### config.mk
export PLATFORM = ihp-sg13g2
export DESIGN_NAME = arbiter_puf_engine_flat
export DESIGN_NICKNAME = d
export VERILOG_FILES = /design/src/rtl/arbiter_puf_pkg.sv /design/src/rtl/arbiter_puf_engine_if.sv /design/src/rtl/puf_vote_counter.sv /design/src/rtl/arbiter_puf_engine.sv /design/src/flat_wrapper.sv
export SDC_FILE = /design/constraint.sdc
export NUM_CORES = 1
export LEC_CHECK = 0
export ABC_CLOCK_PERIOD_IN_PS = 4900
export BUFFER_PORTS_ARGS = -buffer_cell sg13g2_buf_2
export CAP_MARGIN = 25
export CORE_ASPECT_RATIO = 1.4
export CORE_MARGIN = 30
export CORE_UTILIZATION = 36
export CTS_BUF_LIST = sg13g2_buf_8 sg13g2_buf_16
export DETAILED_ROUTE_END_ITERATION = 6
export PLACE_DENSITY = 0.57
export SETUP_SLACK_MARGIN = 0.15
export SLEW_MARGIN = 20
export SYNTH_ARGS = -nofsm -noshare
export SYNTH_HDL_FRONTEND = slang
export SYNTH_HIERARCHICAL = 1
export SYNTH_SLANG_ARGS = --single-unit
### constraint.sdc
create_clock -name clk -period 4.9 [get_ports clk]
set_clock_uncertainty 0.05 [all_clocks]
set_input_delay 0.98 -clock clk [delete_from_list [all_inputs] [get_ports clk]]
set_output_delay 0.98 -clock clk [all_outputs]
set_load 0.1 [all_outputs]
### src/rtl/arbiter_puf_pkg.sv
// ---------------------------------------------------------------------------
// arbiter_puf_pkg
// Shared definitions for the arbiter PUF evaluation engine: default
// parameter values and the controller state type.
// ---------------------------------------------------------------------------
package arbiter_puf_pkg;

    localparam int DEF_C_LENGTH      = 8;  // mux stages per chain / challenge width
    localparam int DEF_N_CHAINS      = 8;  // external delay-chain + arbiter macros
    localparam int DEF_VOTES         = 7;  // excitations per challenge (odd)
    localparam int DEF_SETTLE_CYCLES = 2;  // settle time in clocks

    typedef enum logic [2:0] {
        ST_IDLE,
        ST_SETUP,
        ST_FIRE,
        ST_RELAX,
        ST_DONE
    } puf_state_e;

endpackage

### src/rtl/arbiter_puf_engine_if.sv
// ---------------------------------------------------------------------------
// arbiter_puf_engine_if
// Host-side request/response bundle of the PUF engine.
//   start, abort, challenge : host -> engine
//   busy, done              : engine status
//   response, stable        : per-chain voted result, valid from each done
// master = host, slave = engine.
// ---------------------------------------------------------------------------
interface arbiter_puf_engine_if
    import arbiter_puf_pkg::*;
#(
    parameter int C_LENGTH = DEF_C_LENGTH,
    parameter int N_CHAINS = DEF_N_CHAINS
);

    logic                start;
    logic                abort;
    logic [C_LENGTH-1:0] challenge;
    logic                busy;
    logic                done;
    logic [N_CHAINS-1:0] response;
    logic [N_CHAINS-1:0] stable;

    modport master (
        output start, abort, challenge,
        input  busy, done, response, stable
    );

    modport slave (
        input  start, abort, challenge,
        output busy, done, response, stable
    );

endinterface

### src/rtl/puf_vote_counter.sv
// ---------------------------------------------------------------------------
// puf_vote_counter
// One per delay chain. Brings the asynchronous arbiter output into the clk
// domain, counts how many excitations resolved to 1 and, on update, turns
// the count into a majority bit and an all-samples-agreed flag.
//   clk, rst_n : clock, async active-low reset
//   clear      : start of a new evaluation, zero the ones counter
//   sample_en  : last FIRE cycle, add the synchronised bit
//   update     : DONE cycle, refresh response/stable
//   arb_bit    : raw arbiter latch output (asynchronous)
//   response   : ones > VOTES/2
//   stable     : ones == 0 or ones == VOTES
// ---------------------------------------------------------------------------
module puf_vote_counter
    import arbiter_puf_pkg::*;
#(
    parameter int VOTES = DEF_VOTES
) (
    input  logic clk,
    input  logic rst_n,
    input  logic clear,
    input  logic sample_en,
    input  logic update,
    input  logic arb_bit,
    output logic response,
    output logic stable
);

    localparam int                CNT_W   = $clog2(VOTES + 1);
    localparam logic [CNT_W-1:0]  VOTES_C = CNT_W'(VOTES);
    localparam logic [CNT_W-1:0]  HALF_C  = CNT_W'(VOTES / 2);

    logic             sync_q1;
    logic             sync_q2;
    logic [CNT_W-1:0] ones_q;

    always_ff @(posedge clk or negedge rst_n) begin
        if (!rst_n) begin
            sync_q1  <= 1'b0;
            sync_q2  <= 1'b0;
            ones_q   <= '0;
            response <= 1'b0;
            stable   <= 1'b0;
        end else begin
            // Two-flop synchroniser runs freely; only the sample taken on the
            // last FIRE cycle is counted, so the arbiter has settled by then.
            sync_q1 <= arb_bit;
            sync_q2 <= sync_q1;

            if (clear) begin
                ones_q <= '0;
            end else if (sample_en) begin
                ones_q <= ones_q + CNT_W'(sync_q2);
            end

            if (update) begin
                response <= (ones_q > HALF_C);
                stable   <= (ones_q == '0) || (ones_q == VOTES_C);
            end
        end
    end

endmodule

### src/rtl/arbiter_puf_engine.sv
// ---------------------------------------------------------------------------
// arbiter_puf_engine
// Sequencer for an arbiter PUF built from external delay chains. For each
// accepted challenge it fires the chains VOTES times and reports a
// majority-voted response bit and a stability flag per chain.
//
// Ports:
//   clk, rst_n  : clock, async active-low reset
//   host        : arbiter_puf_engine_if.slave (start/abort/challenge in,
//                 busy/done/response/stable out)
//   chain_chal  : per-chain select bits, slice i = challenge rotl (i % C_LENGTH)
//   excite      : launch edge into all chains, straight from a flop
//   arb_resp    : arbiter outputs, asynchronous to clk
//
// Sequence: IDLE -> SETUP (S) -> { FIRE (S+2) -> RELAX (S) } x VOTES -> DONE.
// The DONE state lasts one cycle; the edge leaving it raises done and
// updates response/stable while busy falls, so done appears
// S + VOTES*(2S+2) + 1 cycles after the acceptance edge. abort in any
// non-IDLE state returns to IDLE with no done and results untouched.
// VOTES must be odd and >= 1, SETTLE_CYCLES >= 1.
// ---------------------------------------------------------------------------
module arbiter_puf_engine
    import arbiter_puf_pkg::*;
#(
    parameter int C_LENGTH      = DEF_C_LENGTH,
    parameter int N_CHAINS      = DEF_N_CHAINS,
    parameter int VOTES         = DEF_VOTES,
    parameter int SETTLE_CYCLES = DEF_SETTLE_CYCLES
) (
    input  logic                         clk,
    input  logic                         rst_n,
    arbiter_puf_engine_if.slave          host,
    output logic [N_CHAINS*C_LENGTH-1:0] chain_chal,
    output logic                         excite,
    input  logic [N_CHAINS-1:0]          arb_resp
);

    localparam int                CNT_W      = $clog2(VOTES + 1);
    localparam int                PHASE_W    = $clog2(SETTLE_CYCLES + 3);
    localparam logic [PHASE_W-1:0] SETTLE_LAST = PHASE_W'(SETTLE_CYCLES - 1);
    localparam logic [PHASE_W-1:0] FIRE_LAST   = PHASE_W'(SETTLE_CYCLES + 1);
    localparam logic [CNT_W-1:0]   VOTES_C     = CNT_W'(VOTES);

    puf_state_e          state_q;
    logic [PHASE_W-1:0]  phase_q;   // cycles spent in the current state
    logic [CNT_W-1:0]    vote_q;    // completed excitations
    logic [CNT_W-1:0]    vote_next;
    logic [C_LENGTH-1:0] chal_q;
    logic                excite_q;
    logic                busy_q;
    logic                done_q;
    logic                abort_act;
    logic                accept;
    logic                sample_en;
    logic                update;

    assign abort_act = host.abort && (state_q != ST_IDLE);
    assign accept    = host.start && (state_q == ST_IDLE);
    assign sample_en = (state_q == ST_FIRE) && (phase_q == FIRE_LAST) && !abort_act;
    assign update    = (state_q == ST_DONE) && !abort_act;
    assign vote_next = vote_q + CNT_W'(1);

    // NOTE: every register here is assigned with <= so all flops see the
    // pre-edge values of each other; blocking assignments would make the
    // result depend on statement order.
    always_ff @(posedge clk or negedge rst_n) begin
        if (!rst_n) begin
            state_q  <= ST_IDLE;
            phase_q  <= '0;
            vote_q   <= '0;
            chal_q   <= '0;
            excite_q <= 1'b0;
            busy_q   <= 1'b0;
            done_q   <= 1'b0;
        end else begin
            done_q <= 1'b0;
            if (abort_act) begin
                state_q  <= ST_IDLE;
                phase_q  <= '0;
                excite_q <= 1'b0;
                busy_q   <= 1'b0;
            end else begin
                unique case (state_q)
                    ST_IDLE: begin
                        if (accept) begin
                            chal_q  <= host.challenge;
                            vote_q  <= '0;
                            phase_q <= '0;
                            busy_q  <= 1'b1;
                            state_q <= ST_SETUP;
                        end
                    end
                    ST_SETUP: begin
                        if (phase_q == SETTLE_LAST) begin
                            phase_q  <= '0;
                            excite_q <= 1'b1;
                            state_q  <= ST_FIRE;
                        end else begin
                            phase_q <= phase_q + PHASE_W'(1);
                        end
                    end
                    ST_FIRE: begin
                        if (phase_q == FIRE_LAST) begin
                            phase_q  <= '0;
                            excite_q <= 1'b0;
                            state_q  <= ST_RELAX;
                        end else begin
                            phase_q <= phase_q + PHASE_W'(1);
                        end
                    end
                    ST_RELAX: begin
                        if (phase_q == SETTLE_LAST) begin
                            phase_q <= '0;
                            vote_q  <= vote_next;
                            if (vote_next == VOTES_C) begin
                                state_q <= ST_DONE;
                            end else begin
                                excite_q <= 1'b1;
                                state_q  <= ST_FIRE;
                            end
                        end else begin
                            phase_q <= phase_q + PHASE_W'(1);
                        end
                    end
                    ST_DONE: begin
                        busy_q  <= 1'b0;
                        done_q  <= 1'b1;
                        state_q <= ST_IDLE;
                    end
                    default: state_q <= ST_IDLE;
                endcase
            end
        end
    end

    assign excite    = excite_q;
    assign host.busy = busy_q;
    assign host.done = done_q;

    // Each chain sees the challenge rotated by its index so chains sharing a
    // challenge still exercise different select patterns. Pure wiring.
    for (genvar gi = 0; gi < N_CHAINS; gi++) begin : g_chal
        for (genvar gj = 0; gj < C_LENGTH; gj++) begin : g_bit
            assign chain_chal[gi*C_LENGTH + gj] =
                chal_q[(gj + C_LENGTH - (gi % C_LENGTH)) % C_LENGTH];
        end
    end

    // NOTE: response/stable live in reset flops inside each counter; they are
    // only written on update, so they hold across idle periods and aborts.
    for (genvar gi = 0; gi < N_CHAINS; gi++) begin : g_vote
        puf_vote_counter #(
            .VOTES (VOTES)
        ) u_vote (
            .clk       (clk),
            .rst_n     (rst_n),
            .clear     (accept),
            .sample_en (sample_en),
            .update    (update),
            .arb_bit   (arb_resp[gi]),
            .response  (host.response[gi]),
            .stable    (host.stable[gi])
        );
    end

endmodule

### src/flat_wrapper.sv
// flat-port wrapper written by rule: the top's interface ports become plain ports
module arbiter_puf_engine_flat import arbiter_puf_pkg::*;
#(
    parameter int C_LENGTH      = DEF_C_LENGTH,
    parameter int N_CHAINS      = DEF_N_CHAINS,
    parameter int VOTES         = DEF_VOTES,
    parameter int SETTLE_CYCLES = DEF_SETTLE_CYCLES
)
  (clk, rst_n, chain_chal, excite, arb_resp, host_start, host_abort, host_challenge, host_busy, host_done, host_response, host_stable);
  arbiter_puf_engine_if #(.C_LENGTH(C_LENGTH), .N_CHAINS(N_CHAINS)) host_i ();
  input  logic clk;
  input  logic rst_n;
  output logic [N_CHAINS*C_LENGTH-1:0] chain_chal;
  output logic excite;
  input  logic [N_CHAINS-1:0] arb_resp;
  input wire logic [$bits(host_i.start)-1:0] host_start;
  input wire logic [$bits(host_i.abort)-1:0] host_abort;
  input wire logic [$bits(host_i.challenge)-1:0] host_challenge;
  output wire logic [$bits(host_i.busy)-1:0] host_busy;
  output wire logic [$bits(host_i.done)-1:0] host_done;
  output wire logic [$bits(host_i.response)-1:0] host_response;
  output wire logic [$bits(host_i.stable)-1:0] host_stable;
  assign host_i.start = host_start;
  assign host_i.abort = host_abort;
  assign host_i.challenge = host_challenge;
  assign host_busy = host_i.busy;
  assign host_done = host_i.done;
  assign host_response = host_i.response;
  assign host_stable = host_i.stable;
  arbiter_puf_engine #(.C_LENGTH(C_LENGTH), .N_CHAINS(N_CHAINS), .VOTES(VOTES), .SETTLE_CYCLES(SETTLE_CYCLES)) u_core (.clk(clk), .rst_n(rst_n), .host(host_i), .chain_chal(chain_chal), .excite(excite), .arb_resp(arb_resp));
endmodule
==> flow_summary_export.csv, run 1 <==
group,metric,value,unit
floorplanning,rows,41,
clock_network,cts_setup_buffers,0,
sta,finalMaxSlewViolations,0,
clock_network,cts_tree,"done",
sta,finalSetupTns,0,ps
worst_setup_path,path_max_fanout,8,
drt,vias,2458,
floorplanning,core,0.01718,mm^2
drt,wirelength,12.11,mm
global_routing,grt_max_degree,17,
worst_setup_path,cp-end-kind,"flip-flop",
worst_setup_path,cp.required,5010,ps
clock_network,numCtsBuffers,17,
place,dpl.hpwl,9.731,mm
sta,setup_violations,0,
job,maxCapViolCount,0,
global_routing,antenna_found_initial,0,
drt,drtPass1Iterations,4,
worst_setup_path,critical-path-max-stage-delay,190,ps
clock_network,cts_repair_resize_count,0,
floorplanning,start_util,36.36,%
outcome,status,"complete, but fails checks",
sta,holdWs,140.9,ps
worst_setup_path,arrival,2230,ps
final_layout,nets,448,
clock_network,htreeDepth,4,
worst_setup_path,r2r_slack,3170,ps
power,total_leakage_power,645.8,nW
synthesis,yosys-top-cells-area,"dfrbpq_1, buf_1, xor2_1",
sta,finalCriticalPeriod,2111,ps
min_path,hold_depth,0,
drt,vias_per_cell,5.716,
drt,antenna_left,0,
synthesis,netlist_area,0.006249,mm^2
synthesis,synth_common_cells,"dfrbpq_1, buf_1, nor2_1",
worst_setup_path,r2r_cells,8,
worst_setup_path,cp_slowest_cell,"buf_1",
worst_setup_path,path_buf_inv,4,
sta,relSlewSlack,79.86,%
min_path,min_to,"u_core/g_vote[7].u_vote/sync_q2",
global_routing,grt_pass1_wl,17.90,mm
synthesis,yosys.area.top_type,"dfrbpq_1",
min_path,min_path_type,"reg -> reg",
synthesis,syn_avg_cell_area,18.77,um^2
worst_setup_path,crit_family,"buffers and inverters",
place,portBuffers,102,
clock_network,hold_buffers,0,
drt,wl_per_cell,28.16,um
sta,drv_fanout,1,
global_routing,grt_use_total,4.463,%
worst_setup_path,crit_type,"in -> reg",
power,ir_drop,3574,uV
sta,rsz0062_at_grt,"false",
floorplanning,io_pins,103,
global_routing,grt_pass1_vias,2568,
final_layout,antenna_cells,0,
synthesis,synth_seq_cells,76,
sta,period_share,43.08,%
synthesis,ys.warnings.count,12,
sta,clock.fmax,473.7,MHz
worst_setup_path,path_cells,"buf_2 > inv_1 > nand3_1 > nor2_1 > buf_1 > buf_1 > nand4_1 > xor2_1 > nor2_1",
synthesis,yosysMostFrequentCell,"dfrbpq_1",
place,place_congestion,0.6000,
synthesis,yosys.area.top_type_share,59.58,%
clock_network,cts.sinks,76,
final_layout,drive_gt1_share,29.07,%
synthesis,yosysUniqueCellTypes,32,
min_path,hp-start,"u_core/g_vote[7].u_vote/sync_q1",
drt,drc,0,
drt,drt_first_iter_violations,82,
worst_setup_path,reg2reg_to,"u_core/chal_q[5]",
global_routing,grt_overflow,0,
floorplanning,die-area,0.03699,mm^2
floorplanning,die_h,215.9,um
sta,hold_viol,0,
floorplanning,fp.dieW,171.4,um
clock_network,cts_buffer_depth,2,
synthesis,synth_ff_type,"dfrbpq_1",
outcome,violations,"fanout limit",
sta,worst-slew-pin-transition,505.1,ps
synthesis,ys_seq_area_share,59.58,%
power,power_density,390.8,mW/mm^2
worst_setup_path,r2r_start,"u_core/state_q[1]",
clock_network,cts.reportedPaths.clkPinSlew,30,ps
clock_network,insertion_delay,290,ps
worst_setup_path,start_kind,"input port",
final_layout,syn2layout_area_growth,23.49,%
floorplanning,taps,0,
clock_network,cts-root-buf,"buf_8",
synthesis,syn-instance-count,333,
synthesis,syn_nets,353,
## final cells by class
class	instances	area, um^2
Clock buffer	17	749.3
Multi-Input combinational cell	193	2027
Clock inverter	4	21.77
Sequential cell	76	3723
Inverter	6	38.10
Timing Repair Buffer	134	1158
Fill cell	1000	9468
## stage by stage
stage / power, mW / cells / utilization, % / worst slack (ps) / instance area (um^2)
2_1_floorplan: 2.136 / 333 / - / 2276 / 6249
3_3_place_gp: 2.339 / 409 / 40.42 / 2548 / 6946
3_5_place_dp: 2.347 / 409 / 40.42 / 2490 / 6946
4_1_cts: 3.042 / 430 / 44.91 / 2807 / 7717
5_1_grt: 3.105 / 430 / 44.91 / 2642 / 7717
6_report: 3.016 / 430 / 44.91 / 2789 / 7717
## cells in the final DEF (no fill, tap or decap), types with 8 or more instances in the layout
cell type | Yosys | final
buf_1 | 56 | 32
xor2_1 | 24 | 24
buf_2 | 1 | 102
mux2_1 | 17 | 17
o21ai_1 | 8 | 8
nor3_1 | 11 | 11
buf_16 | 1 | 16
inv_1 | 5 | 9
nand3_1 | 16 | 16
a21oi_1 | 20 | 20
and2_1 | 10 | 10
nand2_1 | 12 | 12
dfrbpq_1 | 76 | 76
nand4_1 | 10 | 10
nor2_1 | 39 | 39
## worst reg2reg max path: stages, from the launching register on
cell and delay, ps:
dfrbpq_1 200, buf_1 170, nor3_2 190, nand2_2 140, inv_4 70, buf_1 200
buf_1 220, buf_1 190, mux2_1 180
## layer usage
metal	vias up	routed length (um)	global-route usage, %	part of all wire [%]
Metal5	-	0	0	0
Metal1	1324	-	-	-
Metal3	16	5881	7.332	49
Metal4	0	48	0	0.40
Metal2	1118	6178	10.90	51
## state kept, by name (all words and copies together) (netlist names), 3 cells and up
name                           cells
u_core/g_vote.u_vote/response      8
u_core/state_q                     3
u_core/g_vote.u_vote/ones_q       24
u_core/g_vote.u_vote/sync_q1       8
u_core/g_vote.u_vote/stable        8
u_core/vote_q                      3
u_core/phase_q                     3
u_core/chal_q                      8
u_core/g_vote.u_vote/sync_q2       8
## power by group
part	switching, mW	internal (mW)
registers	0.0321	0.928
logic	1.14	0.228
clock network	0.197	0.490
total	1.37	1.65
## how the worst max path moves through the flow
stage	endpoint	startpoint	cells past startpoint	slack, ps
after global routing	u_core/g_vote[5].u_vote/ones_q[2]	host_abort	9	2640
after global placement	u_core/g_vote[0].u_vote/response	host_abort	5	2550
final	u_core/g_vote[5].u_vote/ones_q[2]	host_abort	9	2790
after CTS	u_core/g_vote[5].u_vote/ones_q[2]	host_abort	9	2810
after floorplan	u_core/g_vote[0].u_vote/response	host_abort	2	2280
after detailed placement	u_core/g_vote[5].u_vote/ones_q[2]	host_abort	9	2490
## logic make-up after synthesis
logic type	Yosys count	synth area share, %
and+or+nand+nor	118	16.64
DFF	76	59.58
buffers and inverters	64	7.985
AOI/OAI and AO/OA	34	5.284
xor gates and xnor gates	24	5.575
muxes	17	4.936
(Power assumes the default switching activity.)
==> inputs of run 2 (changes only) <==
--- a/config.mk
+++ b/config.mk
@@ -5,7 +5,7 @@
 export SDC_FILE = /design/constraint.sdc
 export NUM_CORES = 1
 export LEC_CHECK = 0
-export ABC_CLOCK_PERIOD_IN_PS = 4900
+export ABC_CLOCK_PERIOD_IN_PS = 2120
 export BUFFER_PORTS_ARGS = -buffer_cell sg13g2_buf_2
 export CAP_MARGIN = 25
 export CORE_ASPECT_RATIO = 1.4
==> constraint.sdc (replaced) <==
create_clock -name clk -period 2.12 [get_ports clk]
set_clock_uncertainty 0.05 [all_clocks]
set_input_delay 0.424 -clock clk [delete_from_list [all_inputs] [get_ports clk]]
set_output_delay 0.424 -clock clk [all_outputs]
set_load 0.1 [all_outputs]
==> flow_summary_export.csv, run 2 (synthesis results as in run 1) <==
group,metric,value,unit
global_routing,grt_overflow,0,
global_routing,grt_pass1_wl,17.67,mm
worst_setup_path,path_buf_inv,1,
sta,finalMaxSlewViolations,0,
global_routing,antenna_found_initial,0,
place,placed_area,0.007014,mm^2
final_layout,seq_area,0.003723,mm^2
clock_network,numCtsBuffers,17,
worst_setup_path,path_max_fanout,8,
floorplanning,start_util,36.36,%
clock_network,cts_tree,"done",
drt,wl_metal4,99,um
sta,rsz0062_at_grt,"false",
global_routing,grt_use_total,4.465,%
sta,finalCriticalPeriod,1551,ps
sta,holdWs,138.0,ps
sta,clock.fmax,644.9,MHz
final_layout,syn2layout_area_growth,24.59,%
floorplanning,rows,41,
power,power_density,896.6,mW/mm^2
final_layout,nets,453,
sta,relSlewSlack,83.88,%
power,ir_drop,8169,uV
job,maxCapViolCount,0,
clock_network,cts-root-buf,"buf_8",
min_path,hold_depth,0,
outcome,status,"complete, but fails checks",
min_path,min_path_type,"reg -> reg",
worst_setup_path,path_cells,"nand3b_1 > nor2_1 > buf_2 > nand4_1 > xor2_1 > nor2_1",
floorplanning,die_h,215.9,um
drt,drtPass1Iterations,4,
worst_setup_path,cp-end-kind,"flip-flop",
sta,setup_violations,0,
drt,antenna_left,0,
worst_setup_path,r2r_slack,570,ps
drt,wl_per_cell,27.79,um
final_layout,fill_cells,1022,
drt,top_layer,"Metal4",
final_layout,multi_input_area,0.002038,mm^2
final_layout,largest_reg_flops,24,
worst_setup_path,crit_family,"simple AND/OR/NAND/NOR gates",
drt,routedLengthmetal2,6.191,mm
drt,vias_per_cell,5.641,
global_routing,grt_max_degree,17,
final_layout,final_util,45.31,%
worst_setup_path,r2r_cells,6,
global_routing,grt_pass1_vias,2529,
clock_network,cts.reportedPaths.clkPinSlew,30,ps
clock_network,cts.sinks,76,
drt,wirelength,12.09,mm
clock_network,hold_buffers,0,
final_layout,antenna_cells,0,
place,place_congestion,0.5996,
power,total_leakage_power,637.1,nW
final_layout,final_cell_area,0.007786,mm^2
floorplanning,fp.dieW,171.4,um
floorplanning,core,0.01718,mm^2
drt,drt_first_iter_violations,72,
floorplanning,io_pins,103,
worst_setup_path,crit_type,"reg -> reg",
clock_network,insertion_delay,290,ps
final_layout,drive_gt1_share,29.89,%
place,dpl.hpwl,9.672,mm
place,dp_cells,414,
worst_setup_path,cp_slowest_cell,"nor2_1",
final_layout,final_common_cell,"buf_2",
floorplanning,taps,0,
drt,route.metal3.wl,5.796,mm
sta,finalSetupTns,0,ps
drt,drc,0,
sta,hold_viol,0,
clock_network,cts_setup_buffers,0,
worst_setup_path,start_kind,"flip-flop",
sta,drv_fanout,1,
clock_network,htreeDepth,4,
worst_setup_path,cp.required,2240,ps
drt,vias,2454,
sta,period_share,73.15,%
final_layout,final_cells,435,
outcome,violations,"fanout limit",
place,portBuffers,102,
floorplanning,die-area,0.03699,mm^2
final_layout,largest_register,"u_core/g_vote.u_vote/ones_q",
worst_setup_path,cp.depth,6,
final_layout,layout_common_cells,"buf_2, dfrbpq_1, nor2_1",
clock_network,cts_repair_resize_count,0,
sta,worst-slew-pin-transition,404.3,ps
worst_setup_path,crit_top_cell,"nor2_1",
clock_network,cts_buffer_depth,2,
worst_setup_path,arrival,1670,ps
worst_setup_path,critical-path-max-stage-delay,380,ps
[run 2: metrics by stage]
step / setup slack [ps] / total power, mW
6_report: 569.3 / 6.980
5_1_grt: 346.7 / 7.182
4_1_cts: 523.5 / 7.044
3_5_place_dp: 251.0 / 5.436
3_3_place_gp: 288.5 / 5.415
2_1_floorplan: 439.2 / 4.938
[run 2: worst paths after layout]
| path | from | endpoint |
|---|---|---|
| setup / recovery | u_core/phase_q[0] | u_core/g_vote[1].u_vote/ones_q[2] |
| hold / removal | u_core/g_vote[6].u_vote/sync_q1 | u_core/g_vote[6].u_vote/sync_q2 |
| setup reg to reg | u_core/phase_q[0] | u_core/g_vote[1].u_vote/ones_q[2] |
| hold reg to reg | u_core/g_vote[6].u_vote/sync_q1 | u_core/g_vote[6].u_vote/sync_q2 |
| max in group asynchronous | rst_n | u_core/g_vote[0].u_vote/sync_q1 |
| min in group asynchronous | rst_n | u_core/g_vote[3].u_vote/sync_q1 |
[run 2: area by class of cell]
type	instances	share of cell area [%]
flip-flops and latches	76	47.82
multi-input cells	193	26.17
repair buffers	139	15.61
clock buffers	17	9.625
inverters	6	0.4894
clock inverters	4	0.2797
[run 2: power by group]
part	switching, mW	internal, mW
sequential	0.0738	2.14
combinational	2.64	0.533
clock	0.453	1.13
total	3.17	3.81
[run 2: metal layers]
metal / vias to the layer above / GRT usage (%)
Metal1: 1349 / -
Metal2: 1089 / 11.18
Metal3: 16 / 7.122
Metal4: 0 / 0
Metal5: - / 0
==> inputs of run 3 (changes only) <==
--- a/config.mk
+++ b/config.mk
@@ -5,7 +5,7 @@
 export SDC_FILE = /design/constraint.sdc
 export NUM_CORES = 1
 export LEC_CHECK = 0
-export ABC_CLOCK_PERIOD_IN_PS = 2120
+export ABC_CLOCK_PERIOD_IN_PS = 1600
 export BUFFER_PORTS_ARGS = -buffer_cell sg13g2_buf_2
 export CAP_MARGIN = 25
 export CORE_ASPECT_RATIO = 1.4
==> constraint.sdc (replaced) <==
create_clock -name clk -period 1.6 [get_ports clk]
set_clock_uncertainty 0.05 [all_clocks]
set_input_delay 0.32 -clock clk [delete_from_list [all_inputs] [get_ports clk]]
set_output_delay 0.32 -clock clk [all_outputs]
set_load 0.1 [all_outputs]
==> flow_summary_export.csv, run 3 (synthesis results as in run 1) <==
group,metric,value,unit
outcome,status,"complete, but fails checks",
outcome,violations,"fanout limit",
global_routing,grt_max_degree,17,
worst_setup_path,r2r_cells,7,
global_routing,grt_use_total,4.479,%
sta,hold_viol,0,
worst_setup_path,path_max_fanout,8,
final_layout,layout_common_cells,"buf_2, dfrbpq_1, nor2_1",
clock_network,cts.sinks,76,
worst_setup_path,r2r_slack,260,ps
final_layout,final_common_cell,"buf_2",
worst_setup_path,cp-end-kind,"flip-flop",
final_layout,final_util,45.60,%
floorplanning,start_util,36.36,%
sta,worst-slew-pin-transition,232.3,ps
global_routing,grt_pass1_wl,17.47,mm
clock_network,cts.reportedPaths.clkPinSlew,30,ps
power,total_leakage_power,636.4,nW
worst_setup_path,reg2reg_to,"u_core/g_vote[2].u_vote/ones_q[2]",
sta,finalSetupTns,0,ps
power,power_density,1183,mW/mm^2
floorplanning,fp.dieW,171.4,um
global_routing,busiest_layer,"Metal2",
power,power,9.267,mW
sta,setup_violations,0,
global_routing,grt_pass1_vias,2473,
global_routing,grtUsagemetal3,7.828,%
drt,vias,2465,
job,maxCapViolCount,0,
floorplanning,core,0.01718,mm^2
floorplanning,io_pins,103,
clock_network,numCtsBuffers,17,
floorplanning,die-area,0.03699,mm^2
power,ir_drop,13630,uV
final_layout,largest_register,"u_core/g_vote.u_vote/ones_q",
clock_network,cts-root-buf,"buf_8",
place,dp_cells,416,
drt,vias_per_cell,5.602,
sta,drv_fanout,1,
min_path,min_path_type,"in -> reg",
clock_network,htreeDepth,4,
drt,antenna_left,0,
sta,finalCriticalPeriod,1344,ps
clock_network,cts_tree,"done",
worst_setup_path,cp.required,1720,ps
drt,drt_first_iter_violations,109,
worst_setup_path,startpoint,"u_core/state_q[2]",
floorplanning,taps,0,
final_layout,drive_gt1_share,30.45,%
final_layout,antenna_cells,0,
min_path,hold_depth,1,
sta,finalMaxSlewViolations,0,
sta,rsz0062_at_grt,"false",
min_path,min_to,"u_core/g_vote[4].u_vote/sync_q1",
place,dpl_worst_slack,137.1,ps
worst_setup_path,r2r_start,"u_core/state_q[2]",
drt,drc,0,
worst_setup_path,arrival,1460,ps
final_layout,largest_reg_flops,24,
place,dpl.hpwl,9.727,mm
clock_network,insertion_delay,290,ps
global_routing,antenna_found_initial,0,
place,place_congestion,0.6154,
final_layout,nets,458,
sta,clock.fmax,744.0,MHz
sta,period_share,84.01,%
global_routing,grtUsagemetal4,0,%
final_layout,final_cells,440,
worst_setup_path,crit_type,"reg -> reg",
drt,wirelength,12.11,mm
drt,drtPass1Iterations,5,
final_layout,fill_cells,1012,
floorplanning,rows,41,
place,portBuffers,102,
clock_network,cts_buffer_depth,2,
final_layout,syn2layout_area_growth,25.41,%
sta,layout_setup_ws,255.9,ps
global_routing,grt_overflow,0,
min_path,hp-start,"arb_resp[4]",
drt,wl_per_cell,27.53,um
worst_setup_path,start_kind,"flip-flop",
floorplanning,die_h,215.9,um
sta,relSlewSlack,90.74,%
global_routing,use_metal2,10.33,%
## run 3: cell types whose count changed in the layout (fill, tap and decap cells not counted)
cell,before,now
buf_1,33,35
buf_2,105,107
buf_4,0,1
nor2_1,39,38
nor2_2,0,1
## run 3: where the power goes
group / switching, mW / internal (mW)
sequential: 0.0969 / 2.84
combinational: 3.50 / 0.723
clock: 0.605 / 1.50
## run 3: worst max-delay path by stage
stage	end	slack [ps]	cells past startpoint
6_report	u_core/g_vote[2].u_vote/ones_q[2]	260	7
5_1_grt	u_core/g_vote[3].u_vote/ones_q[2]	180	7
4_1_cts	u_core/g_vote[3].u_vote/ones_q[2]	200	6
3_5_place_dp	u_core/g_vote[3].u_vote/ones_q[2]	140	8
3_3_place_gp	u_core/g_vote[2].u_vote/ones_q[2]	180	8
2_1_floorplan	u_core/g_vote[0].u_vote/response	180	4
## run 3: per-stage QoR
stage	cell area [um^2]	hold slack, ps
after global routing	7836	24.71
after floorplan	6263	133.6
final	7836	62.48
after global placement	7036	135.2
after CTS	7807	38.53
after detailed placement	7036	134.2
## run 3: metal layers
layer   up-vias  routed length [um]
Metal5        -                   0
Metal3       27                6135
Metal1     1351                   -
Metal4        0                  99
Metal2     1087                5878
## run 3: cell type report
type / count / area [um^2] / area share, %
clock buffer: 17 / 749.3 / 9.562
clock inverter: 4 / 21.77 / 0.2778
inverter: 6 / 38.10 / 0.4862
multi-input combinational: 193 / 2041 / 26.05
sequential: 76 / 3723 / 47.51
timing repair buffer: 144 / 1263 / 16.11
## run 3: worst max-delay path, stage by stage, from the launching register on
cell	delay, ps
dfrbpq_1	230
nor2_1	100
nand3_1	140
nor2_2	150
buf_1	190
nand4_1	160
xor2_1	120
nor2_1	60
## run 3: timing repair
| action | 4_1_cts | 5_1_grt |
|---|---|---|
| resized for setup | 0 | 0 |
| setup buffers | 0 | 3 |
| hold buffers | 0 | 0 |
| endpoints found under the setup margin | 0 | 11 |
